===== config.mk =====
export PLATFORM = ihp-sg13g2
export DESIGN_NAME = reg_write_arbiter_flat
export DESIGN_NICKNAME = d
export VERILOG_FILES = /design/src/rtl/reg_write_arbiter_pkg.sv /design/src/rtl/reg_write_arbiter_if.sv /design/src/rtl/reg_write_arbiter_rr_priority_pick.sv /design/src/rtl/reg_write_arbiter.sv /design/src/flat_wrapper.sv
export SDC_FILE = /design/constraint.sdc
export NUM_CORES = 1
export LEC_CHECK = 0
export ABC_AREA = 1
export BUFFER_PORTS_ARGS = -buffer_cell sg13g2_buf_2
export CORE_ASPECT_RATIO = 1.5
export CORE_MARGIN = 20
export CORE_UTILIZATION = 40
export CTS_BUF_LIST = sg13g2_buf_8
export DETAILED_ROUTE_END_ITERATION = 12
export PLACE_DENSITY = 0.68
export RECOVER_POWER = 50
export SYNTH_ARGS = -nofsm -noshare
export SYNTH_HDL_FRONTEND = slang
export SYNTH_SLANG_ARGS = --single-unit

===== constraint.sdc =====
create_clock -name clk -period 2.4 [get_ports clk]
set_clock_uncertainty 0.2 [all_clocks]
set_input_delay 0.36 -clock clk [delete_from_list [all_inputs] [get_ports clk]]
set_output_delay 0.36 -clock clk [all_outputs]
set_load 0.03 [all_outputs]

===== src/rtl/reg_write_arbiter_pkg.sv =====
// Shared constants for the register-bank write path: default widths,
// requester index assignments and the grant-ID width helper.
package proc_pkg;

    localparam int REG_DATA_W  = 8;
    localparam int REG_ADDR_W  = 3;
    localparam int NUM_REQ_DEF = 4;

    // Fixed requester slots on the write port
    localparam int REQ_ALU  = 0;
    localparam int REQ_LOAD = 1;
    localparam int REQ_IMM  = 2;
    localparam int REQ_DBG  = 3;

    // Width of a requester index; never narrower than one bit
    function automatic int id_width(input int n);
        return (n > 1) ? $clog2(n) : 1;
    endfunction

    localparam int REQ_ID_W = id_width(NUM_REQ_DEF);

endpackage


===== src/rtl/reg_write_arbiter_if.sv =====
// Requester-side request bus and register-bank write port of the arbiter.
interface reg_write_arbiter_if
    import proc_pkg::*;
#(
    parameter int NUM_REQ = NUM_REQ_DEF,
    parameter int DATA_W  = REG_DATA_W,
    parameter int ADDR_W  = REG_ADDR_W
);
    localparam int ID_W = id_width(NUM_REQ);

    logic                        arb_en;
    logic [NUM_REQ-1:0]          req;
    logic [NUM_REQ*ADDR_W-1:0]   req_addr;
    logic [NUM_REQ*DATA_W-1:0]   req_data;
    logic [NUM_REQ-1:0]          gnt;
    logic [ID_W-1:0]             gnt_id;
    logic                        wr_en;
    logic [ADDR_W-1:0]           wr_addr;
    logic [DATA_W-1:0]           wr_data;

    // Requesters (and the bank) see the arbiter from this side
    modport master (
        output arb_en, req, req_addr, req_data,
        input  gnt, gnt_id, wr_en, wr_addr, wr_data
    );

    // The arbiter itself
    modport slave (
        input  arb_en, req, req_addr, req_data,
        output gnt, gnt_id, wr_en, wr_addr, wr_data
    );

endinterface


===== src/rtl/reg_write_arbiter_rr_priority_pick.sv =====
// Round-robin pick: rotate the request vector so rr_ptr sits at bit 0,
// take the lowest set bit, then rotate the index back.
module rr_priority_pick
    import proc_pkg::*;
#(
    parameter int NUM_REQ = NUM_REQ_DEF,
    parameter int ID_W    = id_width(NUM_REQ)
) (
    input  logic [NUM_REQ-1:0] req_eff,
    input  logic [ID_W-1:0]    rr_ptr,
    output logic [ID_W-1:0]    winner,
    output logic               valid
);

    logic [NUM_REQ-1:0] req_rot;
    logic [ID_W-1:0]    pick_rot;

    // Rotate requests so the highest-priority slot lands at bit 0
    always_comb begin
        req_rot = '0;
        for (int i = 0; i < NUM_REQ; i++) begin
            req_rot[i] = req_eff[(i + int'(rr_ptr)) % NUM_REQ];
        end
    end

    // Lowest set bit of the rotated vector wins
    always_comb begin
        pick_rot = '0;
        valid    = 1'b0;
        for (int i = NUM_REQ - 1; i >= 0; i--) begin
            if (req_rot[i]) begin
                pick_rot = ID_W'(i);
                valid    = 1'b1;
            end
        end
    end

    // Undo the rotation to get the absolute requester index
    always_comb begin
        winner = ID_W'((int'(pick_rot) + int'(rr_ptr)) % NUM_REQ);
    end

endmodule


===== src/rtl/reg_write_arbiter.sv =====
// Round-robin arbiter for the single register-bank write port. All outputs
// are registered so each granted write is a clean one-cycle strobe.
module reg_write_arbiter
    import proc_pkg::*;
#(
    parameter int NUM_REQ = NUM_REQ_DEF,
    parameter int DATA_W  = REG_DATA_W,
    parameter int ADDR_W  = REG_ADDR_W
) (
    input  logic                clk,
    input  logic                async_reset,
    reg_write_arbiter_if.slave  bus
);

    localparam int ID_W = id_width(NUM_REQ);

    logic [NUM_REQ-1:0] gnt_q,     gnt_d;
    logic [ID_W-1:0]    gnt_id_q,  gnt_id_d;
    logic               wr_en_q,   wr_en_d;
    logic [ADDR_W-1:0]  wr_addr_q, wr_addr_d;
    logic [DATA_W-1:0]  wr_data_q, wr_data_d;
    logic [ID_W-1:0]    rr_ptr_q,  rr_ptr_d;

    logic [NUM_REQ-1:0] req_eff;
    logic [ID_W-1:0]    winner;
    logic               winner_vld;

    // A requester holding a grant this cycle cannot win the next edge
    assign req_eff = bus.req & ~gnt_q;

    rr_priority_pick #(
        .NUM_REQ (NUM_REQ),
        .ID_W    (ID_W)
    ) u_pick (
        .req_eff (req_eff),
        .rr_ptr  (rr_ptr_q),
        .winner  (winner),
        .valid   (winner_vld)
    );

    // Next grant, captured write and pointer advance; idle edges hold id/addr/data/pointer
    always_comb begin
        gnt_d     = '0;
        wr_en_d   = 1'b0;
        gnt_id_d  = gnt_id_q;
        wr_addr_d = wr_addr_q;
        wr_data_d = wr_data_q;
        rr_ptr_d  = rr_ptr_q;
        if (bus.arb_en && winner_vld) begin
            gnt_d     = NUM_REQ'(1) << winner;
            wr_en_d   = 1'b1;
            gnt_id_d  = winner;
            wr_addr_d = bus.req_addr[int'(winner)*ADDR_W +: ADDR_W];
            wr_data_d = bus.req_data[int'(winner)*DATA_W +: DATA_W];
            rr_ptr_d  = (winner == ID_W'(NUM_REQ - 1)) ? '0 : winner + ID_W'(1);
        end
    end

    // Output and pointer registers; reset drops any in-flight strobe at once
    always_ff @(posedge clk or negedge async_reset) begin
        if (!async_reset) begin
            gnt_q     <= '0;
            gnt_id_q  <= '0;
            wr_en_q   <= 1'b0;
            wr_addr_q <= '0;
            wr_data_q <= '0;
            rr_ptr_q  <= '0;
        end else begin
            gnt_q     <= gnt_d;
            gnt_id_q  <= gnt_id_d;
            wr_en_q   <= wr_en_d;
            wr_addr_q <= wr_addr_d;
            wr_data_q <= wr_data_d;
            rr_ptr_q  <= rr_ptr_d;
        end
    end

    assign bus.gnt     = gnt_q;
    assign bus.gnt_id  = gnt_id_q;
    assign bus.wr_en   = wr_en_q;
    assign bus.wr_addr = wr_addr_q;
    assign bus.wr_data = wr_data_q;

endmodule


===== src/flat_wrapper.sv =====
// flat-port wrapper written by rule: the top's interface ports become plain ports
module reg_write_arbiter_flat import proc_pkg::*;
#(
    parameter int NUM_REQ = NUM_REQ_DEF,
    parameter int DATA_W  = REG_DATA_W,
    parameter int ADDR_W  = REG_ADDR_W
)
  (clk, async_reset, bus_arb_en, bus_req, bus_req_addr, bus_req_data, bus_gnt, bus_gnt_id, bus_wr_en, bus_wr_addr, bus_wr_data);
  reg_write_arbiter_if #(.NUM_REQ(NUM_REQ), .DATA_W(DATA_W), .ADDR_W(ADDR_W)) bus_i ();
  input  logic clk;
  input  logic async_reset;
  input wire logic [$bits(bus_i.arb_en)-1:0] bus_arb_en;
  input wire logic [$bits(bus_i.req)-1:0] bus_req;
  input wire logic [$bits(bus_i.req_addr)-1:0] bus_req_addr;
  input wire logic [$bits(bus_i.req_data)-1:0] bus_req_data;
  output wire logic [$bits(bus_i.gnt)-1:0] bus_gnt;
  output wire logic [$bits(bus_i.gnt_id)-1:0] bus_gnt_id;
  output wire logic [$bits(bus_i.wr_en)-1:0] bus_wr_en;
  output wire logic [$bits(bus_i.wr_addr)-1:0] bus_wr_addr;
  output wire logic [$bits(bus_i.wr_data)-1:0] bus_wr_data;
  assign bus_i.arb_en = bus_arb_en;
  assign bus_i.req = bus_req;
  assign bus_i.req_addr = bus_req_addr;
  assign bus_i.req_data = bus_req_data;
  assign bus_gnt = bus_i.gnt;
  assign bus_gnt_id = bus_i.gnt_id;
  assign bus_wr_en = bus_i.wr_en;
  assign bus_wr_addr = bus_i.wr_addr;
  assign bus_wr_data = bus_i.wr_data;
  reg_write_arbiter #(.NUM_REQ(NUM_REQ), .DATA_W(DATA_W), .ADDR_W(ADDR_W)) u_core (.clk(clk), .async_reset(async_reset), .bus(bus_i));
endmodule

==> impl_metrics.env <==
export IMPL_path_cells="xnor2_1, inv_2, nand2_1, nand2_2, inv_1, nand2_1, nand3_1, nand2_2, buf_1, nor2_2, buf_1, nand2_1, nand3_1, nor2_1, nor2b_1"
export IMPL_synth_fp_nets=257
export IMPL_cp_startpoint="u_core.rr_ptr_q[0]"
export IMPL_synth_comb_area_leader="simple AND/OR/NAND/NOR gates"
export IMPL_vias_per_cell=5.23
export IMPL_htreeDepth=2
export IMPL_crit_path_start_kind="flop"
export IMPL_avgRoutedWirePerCell_um=22.4
export IMPL_finalCriticalPeriod_ps=1940
export IMPL_n_fill_cell=398
export IMPL_synth_compound_area_frac=0.0179
export IMPL_std_cell_rows=25
export IMPL_area_growth_pct=28.2
export IMPL_vias=1491
export IMPL_cp_end_kind="flop"
export IMPL_cts_root_buffer="buf_8"
export IMPL_nWellTaps=0
export IMPL_reg2reg_from="u_core.rr_ptr_q[0]"
export IMPL_die_x_um=105
export IMPL_whs_path_depth=2
export IMPL_drc=0
export IMPL_layout_nets=338
export IMPL_synth_area_mux_share=0
export IMPL_worstSkewPairLatency_ps=140
export IMPL_fmax_mhz=516
export IMPL_drtIter0Drc=71
export IMPL_start_util=0.414
export IMPL_grt_max_degree=9
export IMPL_relSlewSlack=0.893
export IMPL_place_congestion=0.585
export IMPL_synthSimpleGateAreaFrac=0.517
export IMPL_ios=69
export IMPL_coreArea_um2=6120
export IMPL_yosysWarnings=1
export IMPL_ys_seq_area_frac=0.386
export IMPL_dr_pass1_iters=4
export IMPL_cts_buffer_depth=2
export IMPL_hold_viol=0
export IMPL_grt_overflow=0
export IMPL_status="finished clean"
export IMPL_postCtsSetupRepairBufs=0
export IMPL_antenna_found_initial=0
export IMPL_final_setup_tns_ps=0
export IMPL_syn_avg_cell_area_um2=12.3
export IMPL_holdCritStartpoint="u_core.bus.gnt_id[0]"
export IMPL_fp_dieH_um=138
export IMPL_final_antenna_net_count=0
export IMPL_cts_resized_gates=0
export IMPL_setup_viol=0
export IMPL_critPathMostFrequentCell="nand2_1"
export IMPL_cts_tree="done"
export IMPL_synth_cells=206
export IMPL_tightest_slew_ps=269
export IMPL_cp_required_ps=2220
export IMPL_path_max_fanout=8
export IMPL_r2r_cells=15
export IMPL_fanout_violations=0
export IMPL_report_final_slew_viol_count=0
export IMPL_drv_cap=0
export IMPL_arrival_ps=1760
export IMPL_cp_slowest_stage_delay_ps=260
export IMPL_io_buffers=68
export IMPL_slowest_stage="dfrbpq_1"
export IMPL_cts_buffers=5
export IMPL_synth_xor_area_share=0.00572
export IMPL_die_area_um2=14400
export IMPL_grt_pass1_wl_um=10100
export IMPL_grt_pass1_vias=1580
export IMPL_reg2reg_slack_ps=460
export IMPL_syn_area_um2=2540
export IMPL_wl_um=6400
export IMPL_holdCritPathClass="reg -> reg"
export IMPL_ys_ff_latch=20
export IMPL_cts_sinks=20
export IMPL_diodes=0
export IMPL_hpwl_um=5280
export IMPL_globalRouteTotalUtil=0.0647
export IMPL_drive_gt1_frac=0.263
export IMPL_synth_cell_types=18
export IMPL_rsz0062_at_grt="false"
export IMPL_period_share=0.808
export IMPL_criticalPathCategory="reg -> reg"
export IMPL_clk_pin_slew_ps=30
export IMPL_cts_hold_fix_buffers=0
flip-flops by register name (all words and copies together), names as in the netlist:
register and cells:
u_core.bus.wr_data 8, u_core.bus.gnt 4, u_core.bus.wr_addr 3, u_core.bus.gnt_id 2, u_core.rr_ptr_q 2, u_core.bus.wr_en 1
cell usage in the layout, fill, tap and decap left out:
master     n
a21oi_1    4
buf_1     25
buf_2     58
buf_8      5
dfrbpq_1  20
inv_1     11
inv_2      2
nand2_1   62
nand2_2    6
nand2b_1  11
nand3_1   48
nor2_1    15
nor2_2     4
nor2b_1   11
nor3_1     1
o21ai_1    1
xnor2_1    1
final timing paths:
check	endpoint
worst max-delay path	u_core.bus.wr_data[0]
worst min-delay path	u_core.bus.gnt_id[0]
worst max register to register	u_core.bus.wr_data[0]
worst min register to register	u_core.bus.gnt_id[0]
max in group asynchronous	u_core.bus.wr_data[1]
min in group asynchronous	u_core.bus.wr_data[6]
cell families after synthesis:
family	after synthesis
AOI/OAI and AO/OA	5
xor gates and xnor gates	1
buffers and inverters	22
DFF	20
and+or+nand+nor	158
cells in the mapped netlist, drive strengths merged:
| library cell | count | area, µm² |
|---|---|---|
| a21oi | 4 | 36.3 |
| buf | 9 | 111 |
| dfrbpq | 20 | 980 |
| inv | 13 | 74.4 |
| nand2 | 68 | 515 |
| nand2b | 11 | 99.8 |
| nand3 | 48 | 435 |
| nor2 | 19 | 152 |
| nor2b | 11 | 99.8 |
| nor3 | 1 | 9.07 |
| o21ai | 1 | 9.07 |
| xnor2 | 1 | 14.5 |
through the flow:
step                setup slack (ps)  hold slack (ps)  cell area (µm²)  cells   util
detailed placement               432              110             3160    280  0.515
global placement                 478             95.3             3160    280  0.515
floorplan                        830              151             2540    206      -
CTS                              474              117             3270    285  0.535
finish                           462              114             3250    285  0.531
global route                     267              135             3250    285  0.531
metal layers:
metal	routed length (µm)	GRT usage	vias to the layer above
Metal1	-	-	832
Metal2	3740	0.174	634
Metal3	2540	0.0942	25
Metal4	123	0	0
Metal5	0	0	-
critical path, delay by kind of cell, from the launching register on:
family	cells	cell delay (ps)
buf+inv	4	400
simple gates	10	740
xor+xnor	1	220
flops	1	260
cell type report:
type	count	area, µm²	area share
clock buffer	5	118	0.0363
inverter	13	74.4	0.0229
multi-input combinational	164	1370	0.422
sequential	20	980	0.301
timing repair buffer	83	708	0.218
Power is not shown: default switching activity piles up to over one toggle a cycle in this logic, so the estimate is an artifact.
